**config.mk**
```make
export PLATFORM = asap7
export DESIGN_NAME = ahb2apb_ctrl
export DESIGN_NICKNAME = d
export VERILOG_FILES = /design/src/rtl/ahb2apb_ctrl.sv
export SDC_FILE = /design/constraint.sdc
export NUM_CORES = 1
export LEC_CHECK = 0
export BUFFER_PORTS_ARGS = -buffer_cell BUFx3_ASAP7_75t_R
export CORE_MARGIN = 3
export CORE_UTILIZATION = 45
export CORNER = BC
export CTS_BUF_LIST = BUFx8_ASAP7_75t_R BUFx16f_ASAP7_75t_R
export DETAILED_ROUTE_END_ITERATION = 8
export PLACE_DENSITY = 0.86
export SYNTH_ARGS = -nofsm -noshare
export SYNTH_HDL_FRONTEND = slang
export SYNTH_SLANG_ARGS = --single-unit
export TNS_END_PERCENT = 10
```
**constraint.sdc**
```tcl
# times in ps, capacitances in fF
create_clock -name Hclk -period 162 [get_ports Hclk]
set_input_delay 0 -clock Hclk [delete_from_list [all_inputs] [get_ports Hclk]]
set_output_delay 0 -clock Hclk [all_outputs]
set_load 3 [all_outputs]
```
**src/rtl/ahb2apb_ctrl.sv**
```systemverilog
// AHB-to-APB bridge controller: single-transfer AHB slave driving up to four APB slaves.
// Moore FSM; every bus-facing output is registered alongside the state.

module ahb2apb_ctrl (
    input  logic        Hclk,
    input  logic        Hrst,
    input  logic        Hsel,
    input  logic [31:0] Haddr,
    input  logic [1:0]  Htrans,
    input  logic        Hwrite,
    input  logic [31:0] Hwdata,
    input  logic        Hready_in,
    output logic        Hready_out,
    output logic [1:0]  Hresp,
    output logic [31:0] Hrdata,
    output logic [31:0] Paddr,
    output logic        Pwrite,
    output logic [31:0] Pwdata,
    output logic [3:0]  Psel,
    output logic        Penable,
    input  logic [31:0] Prdata_m,
    input  logic        Pready
);

    typedef enum logic [2:0] {
        StIdle,
        StWlatch,
        StSetup,
        StAccess,
        StErr1,
        StErr2
    } state_e;

    state_e state_q;
    logic   accept;
    logic   decode_err;
    logic   unused_htrans;

    // ERR2 already drives Hready_out=1, so it may take a new transfer just like IDLE.
    assign accept        = ((state_q == StIdle) || (state_q == StErr2)) &&
                           Hsel && Htrans[1] && Hready_in;
    assign decode_err    = Haddr[11:8] > 4'd3;
    assign unused_htrans = Htrans[0];

    function automatic logic [3:0] sel_onehot(input logic [1:0] idx);
        return 4'b0001 << idx;
    endfunction

    always_ff @(posedge Hclk) begin
        if (Hrst) begin
            state_q    <= StIdle;
            Hready_out <= 1'b1;
            Hresp      <= 2'b00;
            Hrdata     <= '0;
            Paddr      <= '0;
            Pwrite     <= 1'b0;
            Pwdata     <= '0;
            Psel       <= '0;
            Penable    <= 1'b0;
        end else begin
            case (state_q)
                StIdle, StErr2: begin
                    state_q    <= StIdle;
                    Hready_out <= 1'b1;
                    Hresp      <= 2'b00;
                    if (accept) begin
                        Paddr      <= Haddr;
                        Pwrite     <= Hwrite;
                        Hready_out <= 1'b0;
                        if (decode_err) begin
                            state_q <= StErr1;
                            Hresp   <= 2'b01;
                        end else if (Hwrite) begin
                            state_q <= StWlatch;
                        end else begin
                            state_q <= StSetup;
                            Psel    <= sel_onehot(Haddr[9:8]);
                        end
                    end
                end
                StWlatch: begin
                    // Write data is only valid in the AHB data phase, one cycle after address.
                    Pwdata  <= Hwdata;
                    Psel    <= sel_onehot(Paddr[9:8]);
                    state_q <= StSetup;
                end
                StSetup: begin
                    Penable <= 1'b1;
                    state_q <= StAccess;
                end
                StAccess: begin
                    if (Pready) begin
                        state_q    <= StIdle;
                        Psel       <= '0;
                        Penable    <= 1'b0;
                        Hready_out <= 1'b1;
                        if (!Pwrite) begin
                            Hrdata <= Prdata_m;
                        end
                    end
                end
                StErr1: begin
                    // Two-cycle ERROR response: Hresp held, Hready_out raised in ERR2.
                    Hready_out <= 1'b1;
                    state_q    <= StErr2;
                end
                default: begin
                    state_q    <= StIdle;
                    Hready_out <= 1'b1;
                    Hresp      <= 2'b00;
                    Psel       <= '0;
                    Penable    <= 1'b0;
                end
            endcase
        end
    end

endmodule

```
==> metrics.cfg, run 1 <==
[yosys]
synth-warning-count = 1
synth_fa_ha_area_frac = 0
syn_inst = 493
synth_comb_area_leader = compound AO/OA/AOI/OAI gates
syn_nets = 597
postSynthAreaPerCell_um2 = 0.131
synth.ff_latch_count = 107
synth-compound-area-share = 0.211
synth.yosys.seq_area_share = 0.484
synth-simple-area-share = 0.163
synth_xor_xnor_area_share = 0.00747
synth.lib_cells_used.distinct = 26
synthesis.area_um2 = 64.4

[timing]
timing.hold.ws_ps = 1.93
layout_min_cycle_time_ps = 173
final.period_utilization = 1.07
fin_setup_tns_ps = -370
timing.final.ws_setup_ps = -10.8
tightestPinTransition_ps = 60.6
max_freq_mhz = 5790
report.final.slew_viol_count = 0
final_hold_viol_count = 0
finClkSkew_ps = 3.18
unrepaired_setup_endpoints_after_global_routing = true
maxSlewHeadroom = 0.811
setup_viol_count_final = 68

[placement]
global_placement_routability_congestion = 0.547
placement.io_buffers = 206
placement.setup.worst_slack_ps = -15.2
dpl.hpwl_um = 1570

[critical_path]
timing.critical_path.to_type = register
critical_path_required_ps = 195
worstPathCellList = OR2x2, OR4x2, BUFx6f, BUFx12f, NAND2x2, OA211x2
critical_path_arrival_ps = 206
critical_path.max_stage_delay_ps = 45
startpoint_type = register
timing_worst_setup_path_type = register to register
worst-path-max-fanout = 6
critPathSlowestCell = DFFHQNx1

[route]
drtPass1Iterations = 4
ant_nets = 0
drc = 0
detailed_route_vias_per_instance = 6.25
first_iter_violations = 154
post_drt_wl_per_cell_um = 2.38
m3_wirelength_um = 1060
wirelength_m2_um = 663
number_of_vias_after_detailed_routing = 5926
detail_route.wirelength_um = 2260
m4_wirelength_um = 297

[hold_path]
min_path_type = input pin to register

[floorplan]
dieHeight_um = 18.0
die_width_um = 18.0
io-pin-count = 209
fp.dieArea_um2 = 323
count_of_standard_cell_rows = 43
design.core.area_um2 = 139
initial_utilization = 0.465

[grt]
globalRouteTotalUtil = 0.0804
grt_max_degree = 54
first_global_vias = 5973
grt_remaining_overflow = 0
grt_pass1_wl_um = 3250

[cells_and_area]
layout_commonest_cell = BUFx3
sequential_area_um2 = 31.2
layout.nets = 962
multi_input_area_um2 = 25.1
fillerInstances = 548
layout-area-overhead-vs-synth_pct = 54.3
layout-drive-gt1-share = 0.677
num_antenna_cells = 0
commonest_cells_after_routing_fill_and_taps_aside = BUFx3 (219), BUFx2 (155), INVx1 (111), DFFHQNx1 (107), OA211x2 (101)
layout.core_utilization = 0.718

[clock_tree]
inserted_clock_buffers = 9
cts_max_path_buffers = 2
clock_root_buffer = BUFx8
cts_tree = built
cts_max_level = 3
clk_pin_slew_ps = 14
clk_latency_ps = 42
clkSinkCount = 107

[power_and_ir_drop]
p_int_mw = 1.81
power_leakage_nw = 73.3
powerDensity_nw_per_um2 = 24000
net-switching-power_mw = 0.584
power.sequential.fraction = 0.460
p_sw_frac = 0.244
combinationalPowerShare = 0.220
power.share.clock = 0.320
power_mw = 2.39
vdd_ir_drop_max_mv = 12.0

[outcome]
status = complete, but fails checks
failed_checks = setup timing

[run]
max_cap_violations = 0

[logic make-up after synthesis]
family                 after synthesis
other                                1
buffers and inverters              147
AO/OA/AOI/OAI                      117
flip-flops                         107
AND/OR/NAND/NOR                    118
XOR/XNOR                             3
[area by class of cell]
type	count	area share
clock buffers	13	0.0258
clock inverters	2	0.00132
inverters	112	0.0494
multi-input cells	238	0.253
flip-flops and latches	107	0.314
well taps	86	0.0252
tie cells	1	0.000440
repair buffers	389	0.331
[registers in the layout, indices dropped and copies added, names as in the netlist]
name	flops
Hready_out	1
state_q	3
Hresp	1
Pwrite	1
Hrdata	32
Penable	1
Paddr	32
Psel	4
Pwdata	32
[routing by layer]
metal  track usage  vias to the layer above  share of wire
M1               -                     2314              -
M2           0.129                     3008           0.29
M3           0.163                      439           0.47
M4          0.0487                      163           0.13
M5          0.0546                        2           0.11
M6               0                        0              0
M7               0                        -              0
[worst max-delay path: cells and delay by family, from the launching register on]
| family | cells | cell delay (ps) |
|---|---|---|
| buffers and inverters | 2 | 33 |
| AOI/OAI and AO/OA | 1 | 22 |
| DFF | 1 | 45 |
| and+or+nand+nor | 3 | 61 |
[stage by stage]
stage	area [um2]	std cells
finish	99.4	948
global route	99.4	948
CTS	98.4	941
detailed placement	83.4	770
global placement	83.4	770
floorplan	64.4	493
[power groups by stage]
stage                     registers (mW)  logic (mW)  clock network, mW
after global routing                1.10       0.544              0.792
after detailed placement            1.13       0.425                  0
after global placement              1.13       0.421                  0
final                               1.10       0.525              0.765
after CTS                           1.10       0.517              0.766
after floorplan                     1.13       0.252                  0
[what timing repair did]
item	CTS	global route
setup endpoints to repair	67	99
setup buffers	1	4
gates resized for setup	15	10
endpoints found under the hold margin	106	1
pin swaps	32	12
hold buffers	154	1
cloned	1	3
[path summary, 6_finish.rpt]
kind / startpoint / end / slack, ps / depth (start not counted)
max reg2reg: state_q[0]$_SDFFE_PP0P_ / Hrdata[22]$_SDFFE_PP0P_ / -11 / 6
min: Prdata_m[30] / Hrdata[30]$_SDFFE_PP0P_ / 2 / 4
max: state_q[0]$_SDFFE_PP0P_ / Hrdata[22]$_SDFFE_PP0P_ / -11 / 6
min reg2reg: Hready_out$_SDFFE_PP1P_ / Hready_out$_SDFFE_PP1P_ / 45 / 2
[Yosys cell counts]
| library cell | instances | share of area |
|---|---|---|
| AND2x2 | 3 | 0.0041 |
| AND3x1 | 4 | 0.0054 |
| AND5x1 | 1 | 0.0018 |
| AO21x1 | 3 | 0.0041 |
| AO221x1 | 1 | 0.0023 |
| AO22x1 | 4 | 0.0081 |
| AO32x1 | 4 | 0.0072 |
| AOI21x1 | 2 | 0.0036 |
| BUFx12f | 3 | 0.012 |
| BUFx2 | 18 | 0.020 |
| BUFx3 | 8 | 0.011 |
| BUFx6f | 6 | 0.014 |
| DFFHQNx1 | 107 | 0.48 |
| INVx1 | 112 | 0.076 |
| NAND2x1 | 41 | 0.056 |
| NAND3x1 | 1 | 0.0025 |
| NOR2x1 | 1 | 0.0014 |
| OA211x2 | 101 | 0.18 |
| OA21x2 | 2 | 0.0032 |
| OR2x2 | 60 | 0.081 |
| OR3x1 | 1 | 0.0014 |
| OR3x2 | 1 | 0.0016 |
| OR4x1 | 5 | 0.0079 |
| TIELOx1 | 1 | 0.00068 |
| XNOR2x2 | 2 | 0.0050 |
| XOR2x2 | 1 | 0.0025 |
Power figures use the tool's default switching activity.
==> run 2: changes to the inputs <==
--- a/config.mk
+++ b/config.mk
@@ -11,7 +11,9 @@
 export CORNER = BC
 export CTS_BUF_LIST = BUFx8_ASAP7_75t_R BUFx16f_ASAP7_75t_R
 export DETAILED_ROUTE_END_ITERATION = 8
-export PLACE_DENSITY = 0.86
+export GPL_ROUTABILITY_DRIVEN = 1
+export PLACE_DENSITY = 0.78
+export REMOVE_ABC_BUFFERS = 1
 export SYNTH_ARGS = -nofsm -noshare
 export SYNTH_HDL_FRONTEND = slang
 export SYNTH_SLANG_ARGS = --single-unit
==> metrics.cfg, run 2 (synthesis gave the netlist of run 1 again) <==
[critical_path]
critical_path_required_ps = 203  ; +8 ps
critical_path_arrival_ps = 219  ; +13 ps
critical_path.max_stage_delay_ps = 46  ; about the same
worst-r2r-setup-slack_ps = -16  ; -6 ps
worstPathCellList = BUFx3, XOR2x2, OR3x2, BUFx4f, OR2x2, OA211x2
worst-r2r-cell-count = 6  ; unchanged
crit-reg2reg-launch = state_q[0]$_SDFFE_PP0P_
rr_endpoint = Paddr[14]$_SDFFE_PP0P_
worst-path-max-fanout = 9  ; +3
timing.critical_path.to_type = register
critPathSlowestCell = DFFHQNx1
startpoint_type = register
timing_worst_setup_path_type = register to register

[clock_tree]
clkSinkCount = 107  ; unchanged
clk_latency_ps = 42  ; about the same
cts_max_level = 3  ; unchanged
clock_root_buffer = BUFx8
inserted_clock_buffers = 9  ; unchanged
clk_pin_slew_ps = 15  ; about the same
cts_tree = built
cts_max_path_buffers = 2  ; unchanged

[placement]
dpl.hpwl_um = 1560  ; -0.45%
place_inst = 774  ; +0.52%
placement.setup.worst_slack_ps = -19.1  ; -3.87 ps
global_placement_routability_congestion = 0.547  ; about the same
placement.io_buffers = 206  ; unchanged

[cells_and_area]
num_antenna_cells = 0  ; unchanged
fillerInstances = 565  ; +3.1%
layout-drive-gt1-share = 0.686  ; +0.00874
layout-area-overhead-vs-synth_pct = 57.5
biggestRegsByFlops = Hrdata: 32 flops, Paddr: 32 flops, Pwdata: 32 flops
commonest_cells_after_routing_fill_and_taps_aside = BUFx3 (224), BUFx2 (168), INVx1 (111), DFFHQNx1 (107), OA211x2 (101)
stdcell_count = 972  ; +2.5%
layout_commonest_cell = BUFx3
layout.nets = 985  ; +2.4%
layout.core_utilization = 0.732  ; +0.0148

[hold_path]
holdCritStartpoint = Haddr[8]
min_path_type = input pin to register
timing.hold.worst_path_depth = 5  ; +1
hold-path-endpoint = Psel[2]$_SDFFE_PP0P_

[grt]
grt_remaining_overflow = 0  ; unchanged
grt_pass1_wl_um = 3170  ; -2.5%
grt_max_degree = 29  ; -46%
first_global_vias = 5830  ; -2.4%
globalRouteTotalUtil = 0.0790  ; -0.00140

[power_and_ir_drop]
combinationalPowerShare = 0.234  ; +0.014
p_sw_frac = 0.260  ; +0.0156
net-switching-power_mw = 0.607  ; +3.9%
power_leakage_nw = 75.7  ; +3.3%
p_int_mw = 1.73  ; -4.4%
power.sequential.fraction = 0.471  ; +0.011
power.share.clock = 0.294  ; -0.026
vdd_ir_drop_max_mv = 11.4  ; -4.9%
powerDensity_nw_per_um2 = 23000  ; -4.3%
power_mw = 2.33  ; -2.3%

[timing]
final_hold_viol_count = 0  ; unchanged
report.final.slew_viol_count = 0  ; unchanged
final.period_utilization = 1.10  ; +0.0346
layout_min_cycle_time_ps = 178  ; +5.61 ps
setup_viol_count_final = 93  ; +37%
maxSlewHeadroom = 0.859  ; +0.0485
finClkSkew_ps = 2.39  ; -0.793 ps
unrepaired_setup_endpoints_after_global_routing = true
max_freq_mhz = 5610  ; -3.1%
tightestPinTransition_ps = 45.0  ; -15.5 ps
fin_setup_tns_ps = -909  ; -538 ps
timing.final.ws_setup_ps = -16.4  ; -5.61 ps

[run]
max_cap_violations = 0  ; unchanged

[route]
first_iter_violations = 126  ; -18%
drc = 0  ; unchanged
number_of_vias_after_detailed_routing = 6054  ; +2.2%
ant_nets = 0  ; unchanged
detailed_route_vias_per_instance = 6.23  ; -0.36%
drtPass1Iterations = 4  ; unchanged
detail_route.wirelength_um = 2260  ; +0.27%
post_drt_wl_per_cell_um = 2.33  ; -2.2%

[floorplan]
count_of_standard_cell_rows = 43  ; unchanged
fp.dieArea_um2 = 323  ; unchanged
io-pin-count = 209  ; unchanged
design.core.area_um2 = 139  ; unchanged
dieHeight_um = 18.0  ; unchanged
die_width_um = 18.0  ; unchanged
initial_utilization = 0.465  ; unchanged

[outcome]
status = complete, but fails checks
failed_checks = setup timing

## run 2: cell count changes in the layout (fill, tap and decap cells not counted), sizes merged
cell	previous run	this run
BUF	402	422
INV	114	118
## run 2: what timing repair did
item | in CTS | in global routing
setup buffers | 1 | 8
gates resized for setup | 8 | 25
endpoints found under the setup margin | 95 | 100
pin swaps | 29 | 12
gates cloned | 1 | 5
hold endpoints to repair | 106 | 9
hold buffers | 159 | 9
## run 2: stage by stage
stage               instance area [um2]  hold WS, ps
floorplan                          60.8        -5.27
detailed placement                 83.9         8.67
global route                        101        0.138
finish                              101         2.05
CTS                                98.4       -0.644
global placement                   83.9         8.90
## run 2: cell type report
type	count	area [um2]	share of cell area
clock buffer	10	1.90	0.0187
clock inverter	6	0.452	0.00445
inverter	112	4.93	0.0486
multi-input combinational	238	25.1	0.248
sequential	107	31.2	0.307
tap	86	2.51	0.0247
tie	1	0.0437	0.000431
timing repair buffer	412	35.3	0.348
## run 2: worst max-delay path, delay by kind of cell (launching register included)
kind,cells,cell delay [ps]
compound gates,1,25
xor+xnor,1,20
buf+inv,2,37
flops,1,46
simple gates,2,48
## run 2: how the worst max path moves through the flow
stage	from	end	slack, ps	cells after the start
after global placement	state_q[0]$_SDFFE_PP0P_	Hrdata[19]$_SDFFE_PP0P_	-17	5
after detailed placement	state_q[0]$_SDFFE_PP0P_	Hrdata[27]$_SDFFE_PP0P_	-19	5
after CTS	state_q[0]$_SDFFE_PP0P_	Hrdata[29]$_SDFFE_PP0P_	-12	5
final	state_q[0]$_SDFFE_PP0P_	Paddr[14]$_SDFFE_PP0P_	-16	6
after global routing	state_q[0]$_SDFFE_PP0P_	Paddr[18]$_SDFFE_PP0P_	-19	6
after floorplan	state_q[2]$_SDFFE_PP0P_	Hrdata[0]$_SDFFE_PP0P_	-141	3
## run 2: per-layer routing
layer | wire length [um] | GRT usage
M7 | 0 | 0
M6 | 0 | 0
M5 | 256 | 0.0577
M4 | 332 | 0.0554
M3 | 1010 | 0.151
M2 | 661 | 0.128
## run 2: power groups by stage
stage	sequential, mW	combinational, mW	clock [mW]
after global routing	1.10	0.568	0.719
final	1.10	0.547	0.686
after global placement	1.13	0.428	0
after CTS	1.10	0.525	0.693
after detailed placement	1.13	0.432	0
after floorplan	1.14	0.230	0
==> run 3: changes to the inputs <==
--- a/config.mk
+++ b/config.mk
@@ -12,7 +12,7 @@
 export CTS_BUF_LIST = BUFx8_ASAP7_75t_R BUFx16f_ASAP7_75t_R
 export DETAILED_ROUTE_END_ITERATION = 8
 export GPL_ROUTABILITY_DRIVEN = 1
-export PLACE_DENSITY = 0.78
+export PLACE_DENSITY = 0.76
 export REMOVE_ABC_BUFFERS = 1
 export SYNTH_ARGS = -nofsm -noshare
 export SYNTH_HDL_FRONTEND = slang
==> constraint.sdc (replaced) <==
# times in ps, capacitances in fF
create_clock -name Hclk -period 162 [get_ports Hclk]
set_input_delay 0 -clock Hclk [delete_from_list [all_inputs] [get_ports Hclk]]
set_output_delay 0 -clock Hclk [all_outputs]
set_load 5 [all_outputs]
==> metrics.cfg, run 3 (synthesis gave the netlist of run 1 again) <==
[timing]
unrepaired_setup_endpoints_after_global_routing = true
timing.hold.ws_ps = 1.56  ; -0.488 ps
tightestPinTransition_ps = 58.7  ; +13.7 ps
final_hold_viol_count = 0  ; unchanged
final.period_utilization = 1.08  ; -0.0248
maxSlewHeadroom = 0.817  ; -0.0427
fin_setup_tns_ps = -825  ; +83.1 ps
layout_min_cycle_time_ps = 174  ; -4.02 ps
report.final.slew_viol_count = 0  ; unchanged
timing.final.ws_setup_ps = -12.3  ; +4.02 ps
setup_viol_count_final = 102  ; +9.7%
max_freq_mhz = 5740  ; +2.3%
finClkSkew_ps = 2.92  ; +0.525 ps

[floorplan]
dieHeight_um = 18.0  ; unchanged
count_of_standard_cell_rows = 43  ; unchanged
design.core.area_um2 = 139  ; unchanged
initial_utilization = 0.465  ; unchanged
fp.dieArea_um2 = 323  ; unchanged
io-pin-count = 209  ; unchanged
die_width_um = 18.0  ; unchanged

[route]
drc = 0  ; unchanged
m3_wirelength_um = 1010  ; +0.20%
number_of_vias_after_detailed_routing = 5968  ; -1.4%
first_iter_violations = 133  ; +5.6%
ant_nets = 0  ; unchanged
post_drt_wl_per_cell_um = 2.32  ; -0.40%
drtPass1Iterations = 4  ; unchanged
m4_wirelength_um = 333  ; +0.30%
wirelength_m2_um = 646  ; -2.3%
detail_route.wirelength_um = 2230  ; -1.3%
detailed_route_vias_per_instance = 6.20  ; -0.50%

[clock_tree]
cts_max_path_buffers = 2  ; unchanged
clkSinkCount = 107  ; unchanged
cts_tree = built
clk_latency_ps = 42  ; about the same
cts_max_level = 3  ; unchanged
clk_pin_slew_ps = 15  ; about the same
inserted_clock_buffers = 9  ; unchanged
clock_root_buffer = BUFx8

[cells_and_area]
biggestRegsByFlops = Hrdata: 32 flops, Paddr: 32 flops, Pwdata: 32 flops
num_antenna_cells = 0  ; unchanged
layout.core_utilization = 0.724  ; -0.00842
layout-area-overhead-vs-synth_pct = 55.7
layout-drive-gt1-share = 0.684  ; -0.00208
commonest_cells_after_routing_fill_and_taps_aside = BUFx3 (223), BUFx2 (165), INVx1 (111), DFFHQNx1 (107), OA211x2 (101)
layout.nets = 976  ; -0.91%
layout_commonest_cell = BUFx3

[grt]
grt_max_degree = 35  ; +21%
grt_pass1_wl_um = 3240  ; +2.4%
first_global_vias = 5949  ; +2.0%
grt_remaining_overflow = 0  ; unchanged
globalRouteTotalUtil = 0.0810  ; +0.00204

[run]
max_cap_violations = 0  ; unchanged

[placement]
global_placement_routability_congestion = 0.548  ; +0.15%
placement.io_buffers = 206  ; unchanged
dpl.hpwl_um = 1580  ; +0.86%

[critical_path]
critical_path_cell_count = 6  ; unchanged
startpoint = state_q[0]$_SDFFE_PP0P_
crit-reg2reg-launch = state_q[0]$_SDFFE_PP0P_
critical_path_required_ps = 202  ; about the same
critical_path_arrival_ps = 214  ; -5 ps
path_delay_family = buffers and inverters
cpMostUsedCell = BUFx3
worst-r2r-setup-slack_ps = -12  ; +4 ps
timing_worst_setup_path_type = register to register
startpoint_type = register
worst-r2r-cell-count = 6  ; unchanged
worstPathCellList = BUFx3, BUFx3, OR3x2, BUFx6f, OR2x2, OA211x2
critical_path.max_stage_delay_ps = 39  ; -7 ps
critPathSlowestCell = DFFHQNx1
timing.critical_path.to_type = register
critical_path_buf_inv_count = 3  ; +1
rr_endpoint = Pwdata[5]$_SDFFE_PP0P_
worst-path-max-fanout = 21  ; +12
worst_setup_path_endpoint = Pwdata[5]$_SDFFE_PP0P_

[outcome]
failed_checks = setup timing
status = complete, but fails checks

[power_and_ir_drop]
vdd_ir_drop_max_mv = 10.2  ; -11%
powerDensity_nw_per_um2 = 23600  ; +2.5%
power_leakage_nw = 73.7  ; -2.6%
power_mw = 2.36  ; +1.3%

[hold_path]
min_path_type = input pin to register

## run 3: stage by stage
stage	instances	setup slack (ps)	instance area, um2
after global routing	963	-14.8	100
after global placement	771	-14.7	83.6
final	963	-12.3	100
after floorplan	458	-141	60.8
after CTS	960	-9.30	99.8
after detailed placement	771	-17.8	83.6
## run 3: worst register-to-register path, stage by stage (launching register included)
cell	delay (ps)
DFFHQNx1	39
BUFx3	18
BUFx3	18
OR3x2	31
BUFx6f	21
OR2x2	21
OA211x2	25
## run 3: layer usage
metal  GRT usage  part of all wire  vias up
M6             0                 0        2
M2         0.129              0.29     3014
M7             0                 0        -
M1             -                 -     2343
M4        0.0591              0.15      161
M3         0.158              0.45      446
M5        0.0544              0.11        2
## run 3: final cells by class
cell class / count / area [um2]
clock inverters: 5 / 0.292
fillers: 582 / 38.2
well taps: 86 / 2.51
clock buffers: 11 / 2.07
inverters: 112 / 4.93
tie cells: 1 / 0.0437
flip-flops and latches: 107 / 31.2
repair buffers: 403 / 34.0
multi-input cells: 238 / 25.3
## run 3: repair_timing
| action | CTS | global route |
|---|---|---|
| pin swaps | 43 | 9 |
| gates resized for setup | 26 | 9 |
| endpoints found under the setup margin | 99 | 103 |
| gates cloned | 6 | 0 |
| endpoints found under the hold margin | 104 | 4 |
| setup buffers | 6 | 1 |
| hold buffers | 161 | 4 |
## run 3: worst min path at each step
stage	startpoint	to	slack, ps	cells after the start
6_report	Haddr[8]	Psel[2]$_SDFFE_PP0P_	2	5
5_1_grt	Prdata_m[7]	Hrdata[7]$_SDFFE_PP0P_	0.1	4
4_1_cts	Prdata_m[25]	Hrdata[25]$_SDFFE_PP0P_	0.003	4
3_5_place_dp	Hrst	Hresp[0]$_SDFFE_PP0N_	10	2
3_3_place_gp	Hrst	Hresp[0]$_SDFFE_PP0N_	10	2
2_1_floorplan	Hrst	Hresp[0]$_SDFFE_PP0N_	-5	1
## run 3: power breakdown
| group | internal [mW] | switching (mW) |
|---|---|---|
| Clock | 0.345 | 0.340 |
| Combinational | 0.315 | 0.264 |
| Sequential | 1.08 | 0.0180 |
| Total | 1.74 | 0.622 |
